### src/rtl/note_sequencer_pkg.sv
`default_nettype none
// ==========================================================================
// note_sequencer_pkg : note codes, sequencer states, key priority helper
// Rev 1.0
// ==========================================================================
package note_sequencer_pkg;

  localparam int NOTE_W   = 4;
  localparam int NUM_KEYS = 12;
  localparam logic [NOTE_W-1:0] NOTE_REST = 4'hF;

  typedef enum logic [1:0] {
    ST_IDLE = 2'd0,
    ST_REC  = 2'd1,
    ST_PLAY = 2'd2
  } seq_state_t;

  // Lowest-index held key wins; nothing held means rest.
  function automatic logic [NOTE_W-1:0] lowest_key(input logic [NUM_KEYS-1:0] keys);
    logic [NOTE_W-1:0] code;
    code = NOTE_REST;
    for (int i = NUM_KEYS - 1; i >= 0; i--) begin
      if (keys[i]) code = NOTE_W'(i);
    end
    return code;
  endfunction

endpackage
`default_nettype wire

### src/rtl/note_sequencer_input_debouncer.sv
`default_nettype none
// ==========================================================================
// input_debouncer : 2-FF synchronizers plus shared-prescaler two-sample debounce
// Rev 1.0
// ==========================================================================
module input_debouncer #(
  parameter int WIDTH          = 14,
  parameter int DEBOUNCE_TICKS = 100000
) (
  input  logic             clk,
  input  logic             rstn,
  input  logic [WIDTH-1:0] raw,
  output logic [WIDTH-1:0] clean
);

  localparam int CNT_W = (DEBOUNCE_TICKS > 1) ? $clog2(DEBOUNCE_TICKS) : 1;
  localparam logic [CNT_W-1:0] CNT_LAST = CNT_W'(DEBOUNCE_TICKS - 1);

  logic [WIDTH-1:0] sync1;
  logic [WIDTH-1:0] sync2;
  logic [WIDTH-1:0] last_sample;
  logic [WIDTH-1:0] agree;
  logic [CNT_W-1:0] presc;
  logic             tick;

  assign tick  = (presc == CNT_LAST);
  assign agree = ~(sync2 ^ last_sample);

  always_ff @(posedge clk) begin
    if (!rstn) begin
      sync1       <= '0;
      sync2       <= '0;
      presc       <= '0;
      last_sample <= '0;
      clean       <= '0;
    end else begin
      sync1 <= raw;
      sync2 <= sync1;
      presc <= tick ? '0 : presc + 1'b1;
      if (tick) begin
        last_sample <= sync2;
        // A bit only moves when two consecutive samples agree.
        clean       <= (clean & ~agree) | (sync2 & agree);
      end
    end
  end

endmodule
`default_nettype wire

### src/rtl/note_sequencer.sv
`default_nettype none
// ==========================================================================
// note_sequencer : live note from 12 keys, or record/playback of a short melody
// Rev 1.0
// ==========================================================================
module note_sequencer
  import note_sequencer_pkg::*;
#(
  parameter int STEPS          = 16,
  parameter int STEP_TICKS     = 2500000,
  parameter int DEBOUNCE_TICKS = 100000
) (
  input  logic        clk,
  input  logic        rstn,
  input  logic [11:0] key,
  input  logic        rec_btn,
  input  logic        play_btn,
  output logic [3:0]  note,
  output logic        recording,
  output logic        playing,
  output logic [3:0]  step_idx
);

  localparam int PTR_W  = (STEPS > 1) ? $clog2(STEPS) : 1;
  localparam int LEN_W  = PTR_W + 1;
  localparam int STEP_W = (STEP_TICKS > 1) ? $clog2(STEP_TICKS) : 1;
  localparam logic [STEP_W-1:0] STEP_LAST = STEP_W'(STEP_TICKS - 1);
  localparam logic [LEN_W-1:0]  LEN_FULL  = LEN_W'(STEPS);

  logic [13:0]        db;
  logic               rec_q;
  logic               play_q;
  logic               rec_p;
  logic               play_p;
  logic [NOTE_W-1:0]  live;
  logic [NOTE_W-1:0]  live_prev;

  seq_state_t         state;
  seq_state_t         state_n;
  logic [PTR_W-1:0]   wr_ptr;
  logic [PTR_W-1:0]   wr_ptr_n;
  logic [PTR_W-1:0]   rd_ptr;
  logic [PTR_W-1:0]   rd_ptr_n;
  logic [LEN_W-1:0]   len;
  logic [LEN_W-1:0]   len_n;
  logic [STEP_W-1:0]  step_cnt;
  logic [STEP_W-1:0]  step_cnt_n;
  logic               mem_we;
  logic [NOTE_W-1:0]  mem [STEPS];

  logic [NOTE_W-1:0]  note_n;
  logic               recording_n;
  logic               playing_n;
  logic [3:0]         step_idx_n;

  input_debouncer #(
    .WIDTH          (14),
    .DEBOUNCE_TICKS (DEBOUNCE_TICKS)
  ) u_debouncer (
    .clk   (clk),
    .rstn  (rstn),
    .raw   ({play_btn, rec_btn, key}),
    .clean (db)
  );

  assign rec_p  = db[12] & ~rec_q;
  assign play_p = db[13] & ~play_q;
  assign live   = lowest_key(db[11:0]);

  always_ff @(posedge clk) begin
    if (!rstn) begin
      state     <= ST_IDLE;
      wr_ptr    <= '0;
      rd_ptr    <= '0;
      len       <= '0;
      step_cnt  <= '0;
      rec_q     <= 1'b0;
      play_q    <= 1'b0;
      live_prev <= NOTE_REST;
      note      <= NOTE_REST;
      recording <= 1'b0;
      playing   <= 1'b0;
      step_idx  <= '0;
    end else begin
      state     <= state_n;
      wr_ptr    <= wr_ptr_n;
      rd_ptr    <= rd_ptr_n;
      len       <= len_n;
      step_cnt  <= step_cnt_n;
      rec_q     <= db[12];
      play_q    <= db[13];
      live_prev <= live;
      note      <= note_n;
      recording <= recording_n;
      playing   <= playing_n;
      step_idx  <= step_idx_n;
    end
  end

  // Melody storage is deliberately not reset; len=0 hides stale entries.
  always_ff @(posedge clk) begin
    if (mem_we) mem[wr_ptr] <= live;
  end

  always_comb begin
    state_n    = state;
    wr_ptr_n   = wr_ptr;
    rd_ptr_n   = rd_ptr;
    len_n      = len;
    step_cnt_n = step_cnt;
    mem_we     = 1'b0;

    case (state)
      ST_IDLE: begin
        if (rec_p) begin
          state_n  = ST_REC;
          wr_ptr_n = '0;
          len_n    = '0;
        end else if (play_p && (len != '0)) begin
          state_n    = ST_PLAY;
          rd_ptr_n   = '0;
          step_cnt_n = '0;
        end
      end
      ST_REC: begin
        if (rec_p) begin
          state_n = ST_IDLE;
        end else if ((live_prev == NOTE_REST) && (live != NOTE_REST)) begin
          mem_we   = 1'b1;
          wr_ptr_n = wr_ptr + 1'b1;
          len_n    = len + 1'b1;
          if (len_n == LEN_FULL) state_n = ST_IDLE;
        end
      end
      ST_PLAY: begin
        if (rec_p) begin
          state_n  = ST_REC;
          wr_ptr_n = '0;
          len_n    = '0;
        end else if (play_p) begin
          state_n = ST_IDLE;
        end else if (step_cnt == STEP_LAST) begin
          step_cnt_n = '0;
          rd_ptr_n   = (({1'b0, rd_ptr} + 1'b1) == len) ? '0 : rd_ptr + 1'b1;
        end else begin
          step_cnt_n = step_cnt + 1'b1;
        end
      end
      default: state_n = ST_IDLE;
    endcase
  end

  // Outputs follow the current registers, so they land one cycle later.
  always_comb begin
    note_n      = live;
    recording_n = 1'b0;
    playing_n   = 1'b0;
    step_idx_n  = '0;
    case (state)
      ST_REC: begin
        recording_n = 1'b1;
        step_idx_n  = 4'(wr_ptr);
      end
      ST_PLAY: begin
        playing_n  = 1'b1;
        step_idx_n = 4'(rd_ptr);
        if (live == NOTE_REST) note_n = mem[rd_ptr];
      end
      default: ;
    endcase
  end

endmodule
`default_nettype wire

### config.mk
export PLATFORM = ihp-sg13g2
export DESIGN_NAME = note_sequencer
export DESIGN_NICKNAME = d
export VERILOG_FILES = /design/src/rtl/note_sequencer_pkg.sv /design/src/rtl/note_sequencer_input_debouncer.sv /design/src/rtl/note_sequencer.sv
export SDC_FILE = /design/constraint.sdc
export NUM_CORES = 1
export LEC_CHECK = 0
export ABC_AREA = 0
export BUFFER_PORTS_ARGS = -buffer_cell sg13g2_buf_2
export CAP_MARGIN = 40
export CORE_MARGIN = 18
export CORE_UTILIZATION = 45
export CTS_CLUSTER_DIAMETER = 200
export DETAILED_ROUTE_END_ITERATION = 10
export PLACE_DENSITY_LB_ADDON = 0.12
export REMOVE_ABC_BUFFERS = 1
export SLEW_MARGIN = 20
export SYNTH_ARGS = -nofsm -noshare
export SYNTH_HDL_FRONTEND = slang
export SYNTH_HIERARCHICAL = 1
export SYNTH_SLANG_ARGS = --single-unit
### constraint.sdc
create_clock -name clk -period 1.9 [get_ports clk]
set_input_delay 0.475 -clock clk [delete_from_list [all_inputs] [get_ports clk]]
set_output_delay 0.475 -clock clk [all_outputs]
set_load 0.03 [all_outputs]
**After elaboration in Yosys (flattened, before gate mapping)**

Memory sizes are Yosys's and may differ from the RTL's. A register that Yosys moved wholly into a read port is not among the register bits.
Index checks and enable logic that the tools add are counted.

- RAM bits: 64
- Memories: 1
- Input port bits: 16
- Bits in registers: 126
- Output and inout port bits: 10

- Equal/unequal tests: 21
- $add $sub $neg: 6
- Bitwise gates (word level): 11
- Muxes and demuxes: 53
- Reductions and logical operators: 12

Memories:

| name | words | bits a word | read ports | clocked after memory_dff | write ports | RTL line | RTL |
|---|---|---|---|---|---|---|---|
| mem | 16 | 4 | 1 | 1 | 1 | note_sequencer.sv:49 | `logic [NOTE_W-1:0] mem [STEPS];` |

Operators with widths:

| kind | number |
|---|---|
| 22-bit 2-to-1 mux | 5 |
| 4-bit 2-to-1 mux | 24 |
| 22-bit one-hot mux with 2 select lines | 1 |
| 14-bit bitwise AND | 2 |
| 14-bit inverter | 2 |
| 4-bit one-hot mux with 2 select lines | 3 |
| 22-bit by 1-bit adder with 22-bit output (second input constant) | 1 |
| 22-bit == test (second input constant) | 1 |
| 17-bit by 1-bit adder with 17-bit output (second input constant) | 1 |
| 17-bit == test (second input constant) | 1 |
| 5-bit 2-to-1 mux | 3 |
| 2-bit 2-to-1 mux | 7 |
| 2-bit != test (second input constant) | 7 |
| 14-bit bitwise OR | 1 |
| 14-bit XOR | 1 |
| 3-bit != test (second input constant) | 4 |
| 5-bit one-hot mux with 2 select lines | 1 |
| 4-bit by 1-bit adder with 4-bit output (second input constant) | 2 |
| 4-bit == test (second input constant) | 2 |
| 4-bit AND reduction | 2 |
| 1-bit 2-to-1 mux | 7 |
| 2-bit one-hot mux with 3 select lines | 1 |
| 6-bit AND reduction | 1 |
| 4-bit by 1-bit adder with 5-bit output (second input constant) | 1 |
| other kinds (16) | 22 |

**Depth between registers and ports, before layout**

Gate-level depths: netlist (run 1).

- Depth in word-level cells: 19
- Mapped depth: 10
- Gate-level depth less buffers: 6

**Hierarchy**

Netlist (run 1), hierarchy kept.

By module, submodules not included:

| module | cells each | times used | sequential area each (um^2) | area each (um^2) |
|---|---|---|---|---|
| note_sequencer | 531 | 1 | 5927.6 | 11072.8 |
| input_debouncer | 353 | 1 | 3576.2 | 6219.8 |

**Worst setup path before layout (run 1)**

Ideal clock, no wire load.

- Kind: reg2reg
- Start: reg state[1]
- End: mem mem[8][1]
- Required time: 1.778 ns
- Arrival time: 1.224 ns
- Setup time: 0.122 ns
- Stages on the path, launching flop included: 10
- Slack: 0.554 ns
- Period minus slack after synthesis: 1.346 ns
- Cell sequence: dfrbpq_1 buf_16 nand2b_2 nor3_2 and2_1 buf_8 nand3_1 buf_4 nor3_2 mux2_1

- Longest elaborated chain between the ends: 4

RTL lines:

| what | RTL line | RTL |
|---|---|---|
| start: declaration | note_sequencer.sv:38 | `seq_state_t state;` |
| start signal: assignment | note_sequencer.sv:85 | `state <= state_n;` |
| 2-bit by 1-bit == test with 1-bit output | note_sequencer.sv:113 | `case (state)` |
| 1-bit 2-to-1 mux | note_sequencer.sv:113 |  |
| 1-bit 2-to-1 mux | note_sequencer.sv:102 | `if (mem_we) mem[wr_ptr] <= live;` |
| 1-bit 2-to-1 mux (not written as such) | note_sequencer.sv:102 |  |
| end: declaration | note_sequencer.sv:49 |  |

No other way between the ends.

**Worst setup path in the final report (run 1)**

- Start: reg state[1]
- End: mem mem[12][2]

Same word-level chain as after synthesis.

==> flow_metrics.env, run 1 <==
export IMPL_status="finished with violations"
export IMPL_violations="max-fanout violations"
export IMPL_rr_endpoint="mem[12][2]"
export IMPL_cp_max_fo=7
export IMPL_numCtsBuffers=49
export IMPL_clk_insertion_delay_late_ps=380
export IMPL_r2r_cells=6
export IMPL_dp_cells=1102
export IMPL_clkSinkCount=194
export IMPL_arrival_ps=1890
export IMPL_row_count=51
export IMPL_wl_metal3_um=12200
export IMPL_grt_pass1_wl_um=43500
export IMPL_dp_hpwl_um=19500
export IMPL_power_density_mw_per_mm2=464
export IMPL_die_y_um=232
export IMPL_core_mm2=0.0377
export IMPL_synthTopCellsByArea="dfrbpq_1 (55%), mux2_1 (7.0%), and2_1 (4.8%)"
export IMPL_fin_util_pct=53.9
export IMPL_clock_root_buffer="buf_8"
export IMPL_chipWidth_um=232
export IMPL_synth_seq_cells=194
export IMPL_fin_skew_ps=9.61
export IMPL_ys_seq_area_share_pct=55.0
export IMPL_grt_pass1_vias=6982
export IMPL_postCtsSetupBuffers=0
export IMPL_end_kind="flip-flop"
export IMPL_irDropWorstVdd_uv=6780
export IMPL_cpMaxStageDelayCell="nor3_2"
export IMPL_wirelength_um=26400
export IMPL_fin_tns_setup_ps=0
export IMPL_share_comb_of_total_power_pct=1.3
export IMPL_whs_ps=250
export IMPL_max_stage_delay_ps=280
export IMPL_dieArea_mm2=0.0538
export IMPL_cp_top_family="simple AND/OR/NAND/NOR gates"
export IMPL_min_period_ps=1640
export IMPL_synth_most_common_cell="dfrbpq_1"
export IMPL_nNetsFinal=1169
export IMPL_finalCritPeriodShare_pct=86.2
export IMPL_antenna_left=0
export IMPL_grt_setup_unrepaired="no"
export IMPL_syn_area_mm2=0.0173
export IMPL_yosys_most_used_dff="dfrbpq_1"
export IMPL_p_sw_share_pct=14.3
export IMPL_yosys_warnings=4
export IMPL_hold_class="input port to flip-flop"
export IMPL_drv_fanout=1
export IMPL_leakage_uw=1.18
export IMPL_clk_pin_slew_worst_paths_ps=30
export IMPL_synth_top_area_share_pct=55.0
export IMPL_synth_largest_area_cell="dfrbpq_1"
export IMPL_htree_levels=5
export IMPL_tightest_slew_ps=498
export IMPL_first_pass_iters=4
export IMPL_ys_types=39
export IMPL_grt_usage_pct=6.77
export IMPL_cp_required_ps=2150
export IMPL_wl_metal2_um=14100
export IMPL_finalSetupViolCount=0
export IMPL_vias=6472
export IMPL_io_pins=26
export IMPL_initial_core_util_pct=45.9
export IMPL_vias_per_cell=5.61
export IMPL_clockBufferDepth=3
export IMPL_cts_resized=0
export IMPL_crit_chain="nand2b_2, nor3_2, and2_1, nand3_1, nor3_2, mux2_1"
export IMPL_overflow=0
export IMPL_portBuffers=25
export IMPL_hold_depth=2
export IMPL_timing_rr_start="state[1]"
export IMPL_crit_type="flip-flop to flip-flop"
export IMPL_syn_to_final_growth_pct=17.3
export IMPL_hold_buffers=0
export IMPL_drt_initial_drc_count=242
export IMPL_rrSetupSlack_ps=260
export IMPL_avgSynthCellArea_um2=19.6
export IMPL_drive_gt1_share_pct=9.71
export IMPL_gp_congestion=0.470
export IMPL_power_frac_seq_pct=58.9
export IMPL_drv_slew=0
export IMPL_cts_tree="done"
export IMPL_holdPathEnd="u_debouncer/sync1[0]"
export IMPL_synth_common_cells="dfrbpq_1 (194), and2_1 (91), nor2_1 (69)"
export IMPL_diodes=0
export IMPL_min_delay_start="key[0]"
export IMPL_synthCells=884
export IMPL_max_freq_mhz=610
export IMPL_cp_start_kind="flip-flop"
export IMPL_drc=0
export IMPL_cp_num_buf_inv=0
export IMPL_grt_antenna_before_repair=0
export IMPL_metal4_wirelength_um=148
export IMPL_finalNonFillerCells=1153
export IMPL_crit_path_frequent_cell="nor3_2"
export IMPL_power_switching_uw=1340
export IMPL_avgRoutedWirePerCell_um=22.9
export IMPL_taps=0
export IMPL_internal_power_uw=8070
export IMPL_relSlewSlack_pct=80.1
export IMPL_power_share_clock_pct=39.8
export IMPL_drv_cap=0
export IMPL_hold_viol=0
export IMPL_grt_max_degree=17
registers in the layout, summed over array words and instances, names as in the netlist, named ones only:
| register | count |
|---|---|
| recording | 1 |
| u_debouncer/sync2 | 14 |
| live_prev | 4 |
| u_debouncer/last_sample | 14 |
| u_debouncer/presc | 17 |
| mem | 64 |
| step_idx | 4 |
| u_debouncer/sync1 | 14 |
| len | 5 |
| state | 2 |
| note | 4 |
| playing | 1 |
| wr_ptr | 4 |
| step_cnt | 22 |
| rec_q | 1 |
| u_debouncer/clean | 14 |
| rd_ptr | 4 |
| play_q | 1 |
cells in the final DEF (no fill, tap or decap), types with 2 or more instances in the layout:
cell type  count
nand2_2        3
a21oi_1       11
o21ai_1       48
dfrbpq_1     194
nor2_2        11
mux2_1        67
or4_1          4
nor3_2         6
buf_8         34
buf_16        16
nor4_2         4
buf_1         60
or3_1          3
nor2b_1        7
nand3b_1       9
and4_1         2
tiehi        194
nand2_1       43
xor2_1        18
and2_1        91
nor3_1        12
mux4_1        19
a22oi_1       12
nand3_1       49
buf_2         33
nand4_1       63
and3_1         3
nor4_1         7
nand2b_1       8
nor2_1        69
inv_1         24
xnor2_1       22
metal layers:
metal	GRT usage, %	share of wire [%]	vias up
Metal5	0	0.023	-
Metal4	0.0645	0.56	3
Metal3	11.4	46	40
Metal2	16.2	53	2835
Metal1	-	-	3594
layout make-up:
| cell class | instances | area (um^2) |
|---|---|---|
| fillers | 2081 | 17400 |
| clock inverters | 2 | 10.9 |
| repair buffers | 95 | 773 |
| flip-flops and latches | 194 | 9500 |
| inverters | 22 | 120 |
| multi-input cells | 597 | 6970 |
| tie cells | 194 | 1410 |
| clock buffers | 49 | 1500 |
stage by stage:
stage	worst slack (ps)	instance area [um^2]	total power (uW)
finish	262	20300	9420
detailed placement	278	18800	5710
CTS	247	20300	9470
floorplan	192	18000	5650
global route	125	20300	9680
global placement	273	18800	5710
logic make-up after synthesis:
family                    count (synthesis)  synth area share, %
other                                     2               0.0839
xor gates and xnor gates                 40                 3.36
and+or+nand+nor                         398                 21.7
DFF                                     194                 55.0
muxes                                    86                 11.2
AOI/OAI and AO/OA                        73                 4.02
buffers and inverters                    91                 4.65
how the worst max path moves through the flow:
stage	startpoint	end	slack, ps	cells past startpoint
floorplan	u_debouncer/presc[1]	u_debouncer/presc[10]	190	4
global placement	state[1]	mem[12][2]	270	6
detailed placement	state[1]	mem[12][2]	280	6
CTS	state[1]	mem[12][2]	250	6
global route	state[1]	mem[12][2]	130	6
finish	state[1]	mem[12][2]	260	6
power by group through the flow:
stage / Clock [uW] / Combinational [uW] / Sequential, uW
3_3_place_gp: 0 / 113 / 5600
3_5_place_dp: 0 / 114 / 5600
6_report: 3750 / 119 / 5550
5_1_grt: 3990 / 139 / 5550
4_1_cts: 3810 / 115 / 5550
2_1_floorplan: 0 / 59.0 / 5590
No activity file was read; power rests on OpenSTA's default activity.
==> inputs of run 2 (changes only) <==
--- a/config.mk
+++ b/config.mk
@@ -9,9 +9,10 @@
 export BUFFER_PORTS_ARGS = -buffer_cell sg13g2_buf_2
 export CAP_MARGIN = 40
 export CORE_MARGIN = 18
-export CORE_UTILIZATION = 45
+export CORE_UTILIZATION = 40
 export CTS_CLUSTER_DIAMETER = 200
 export DETAILED_ROUTE_END_ITERATION = 10
+export HOLD_SLACK_MARGIN = 0.06
 export PLACE_DENSITY_LB_ADDON = 0.12
 export REMOVE_ABC_BUFFERS = 1
 export SLEW_MARGIN = 20
==> run 2 against run 1 <==
  * Largest cell class unchanged
  * Total power is 0.27% lower
  * The flow still finishes with violations (max-fanout violations)
  * Wire length is 0.94% higher
  * Sequential share of layout area is 0.084 points higher
  * Sequential power hardly changed
  * Largest power group unchanged
  * Clock skew is 4.6 ps lower
==> flow_metrics.env, run 2 (synthesis gave the netlist of run 1 again) <==
export IMPL_layout_common_cells="dfrbpq_1 (194), tiehi (194), and2_1 (91)"
export IMPL_cts_resized=0
export IMPL_drc=0
export IMPL_place_ws_ps=289
export IMPL_row_count=54
export IMPL_power_switching_uw=1320
export IMPL_clock_root_buffer="buf_8"
export IMPL_overflow=0
export IMPL_drive_gt1_share_pct=9.40
export IMPL_grt_use_metal3_pct=10.3
export IMPL_nNetsFinal=1165
export IMPL_clk_pin_slew_worst_paths_ps=30
export IMPL_cts_tree="done"
export IMPL_end_kind="flip-flop"
export IMPL_cp_max_fo=7
export IMPL_chipWidth_um=244
export IMPL_grt_busiest_layer="Metal2"
export IMPL_hold_buffers=0
export IMPL_drv_fanout=1
export IMPL_core_mm2=0.0423
export IMPL_rr_endpoint="mem[8][3]"
export IMPL_r2r_cells=6
export IMPL_irDropWorstVdd_uv=7520
export IMPL_finalWorstSetupSlack_ps=282
export IMPL_max_stage_delay_ps=270
export IMPL_metal4_usage_pct=0
export IMPL_io_pins=26
export IMPL_gp_congestion=0.458
export IMPL_initial_core_util_pct=40.9
export IMPL_regMostFlops="mem"
export IMPL_largest_reg_flops=64
export IMPL_min_period_ps=1620
export IMPL_grt_pass1_vias=6751
export IMPL_share_comb_of_total_power_pct=1.2
export IMPL_leakage_uw=1.47
export IMPL_die_y_um=244
export IMPL_fin_skew_ps=5.01
export IMPL_use_metal2_pct=14.9
export IMPL_rrSetupSlack_ps=280
export IMPL_min_delay_start="key[5]"
export IMPL_hold_depth=2
export IMPL_top_regs="mem (64), step_cnt (22), u_debouncer/presc (17)"
export IMPL_drv_slew=0
export IMPL_antenna_left=0
export IMPL_htree_levels=5
export IMPL_cp_top_family="simple AND/OR/NAND/NOR gates"
export IMPL_crit_path_frequent_cell="nor3_2"
export IMPL_grt_pass1_wl_um=43300
export IMPL_power_density_mw_per_mm2=464
export IMPL_max_freq_mhz=618
export IMPL_fillers=2463
export IMPL_crit_chain="nand2b_2, nor3_2, and2_1, nand3_1, nor3_2, mux2_1"
export IMPL_power_frac_seq_pct=59.1
export IMPL_diodes=0
export IMPL_violations="max-fanout violations"
export IMPL_grt_setup_unrepaired="no"
export IMPL_avgRoutedWirePerCell_um=23.2
export IMPL_grt_usage_pct=6.19
export IMPL_status="finished with violations"
export IMPL_timing_rr_start="state[1]"
export IMPL_portBuffers=25
export IMPL_clockBufferDepth=3
export IMPL_numCtsBuffers=49
export IMPL_syn_to_final_growth_pct=17.1
export IMPL_cpMaxStageDelayCell="nor3_2"
export IMPL_grt_antenna_before_repair=0
export IMPL_cp_start_kind="flip-flop"
export IMPL_hold_class="input port to flip-flop"
export IMPL_fin_util_pct=47.9
export IMPL_drv_cap=0
export IMPL_vias_per_cell=5.58
export IMPL_wirelength_um=26700
export IMPL_relSlewSlack_pct=79.5
export IMPL_dp_hpwl_um=19700
export IMPL_cp_num_buf_inv=0
export IMPL_vias=6408
export IMPL_arrival_ps=1870
export IMPL_taps=0
export IMPL_cp_required_ps=2150
export IMPL_postCtsSetupBuffers=0
export IMPL_first_pass_iters=4
export IMPL_hold_viol=0
export IMPL_internal_power_uw=8070
export IMPL_finalCritPeriodShare_pct=85.1
export IMPL_fin_tns_setup_ps=0
export IMPL_dieArea_mm2=0.0595
export IMPL_drt_initial_drc_count=276
export IMPL_crit_type="flip-flop to flip-flop"
export IMPL_power_share_clock_pct=39.7
export IMPL_finalSetupViolCount=0
export IMPL_grt_max_degree=17
export IMPL_clk_insertion_delay_late_ps=370
export IMPL_p_sw_share_pct=14.1
export IMPL_holdPathEnd="u_debouncer/sync1[5]"
export IMPL_tightest_slew_ps=514
export IMPL_clkSinkCount=194
## run 2: final cells by class
type	instances	area [um^2]	area share [%]
clock inverter	2	10.9	0.0537
timing repair buffer	91	737	3.64
tie	194	1410	6.95
multi-input combinational	597	6970	34.4
clock buffer	49	1500	7.43
inverter	22	120	0.591
sequential	194	9500	46.9
## run 2: worst max path at each step
stage,startpoint,end,depth (start not counted)
5_1_grt,state[1],mem[4][1],6
2_1_floorplan,u_debouncer/presc[1],u_debouncer/presc[10],4
3_3_place_gp,state[1],mem[8][1],6
4_1_cts,state[1],mem[8][3],6
3_5_place_dp,state[1],mem[8][3],6
6_report,state[1],mem[8][3],6
## run 2: per-layer routing
metal   wire length (um)  up-vias  part of all wire (%)
Metal3             12000       66                    45
Metal4               246        0                  0.92
Metal1                 -     3590                     -
Metal2             14400     2752                    54
Metal5                 0        -                     0
## run 2: power groups by stage
stage | Combinational [uW] | Clock, uW | Sequential [uW]
after floorplan | 59.0 | 0 | 5590
after global placement | 110 | 0 | 5600
after detailed placement | 111 | 0 | 5600
after CTS | 111 | 3810 | 5550
after global routing | 134 | 3980 | 5550
final | 114 | 3730 | 5550
## run 2: stage by stage
step                      area (um^2)  total power (uW)  cells  hold WS [ps]
after floorplan                 18000              5650   1007           249
after global placement          18700              5710   1098           250
after detailed placement        18700              5710   1098           252
after CTS                       20300              9470   1149           225
after global routing            20300              9660   1149           213
final                           20300              9390   1149           255
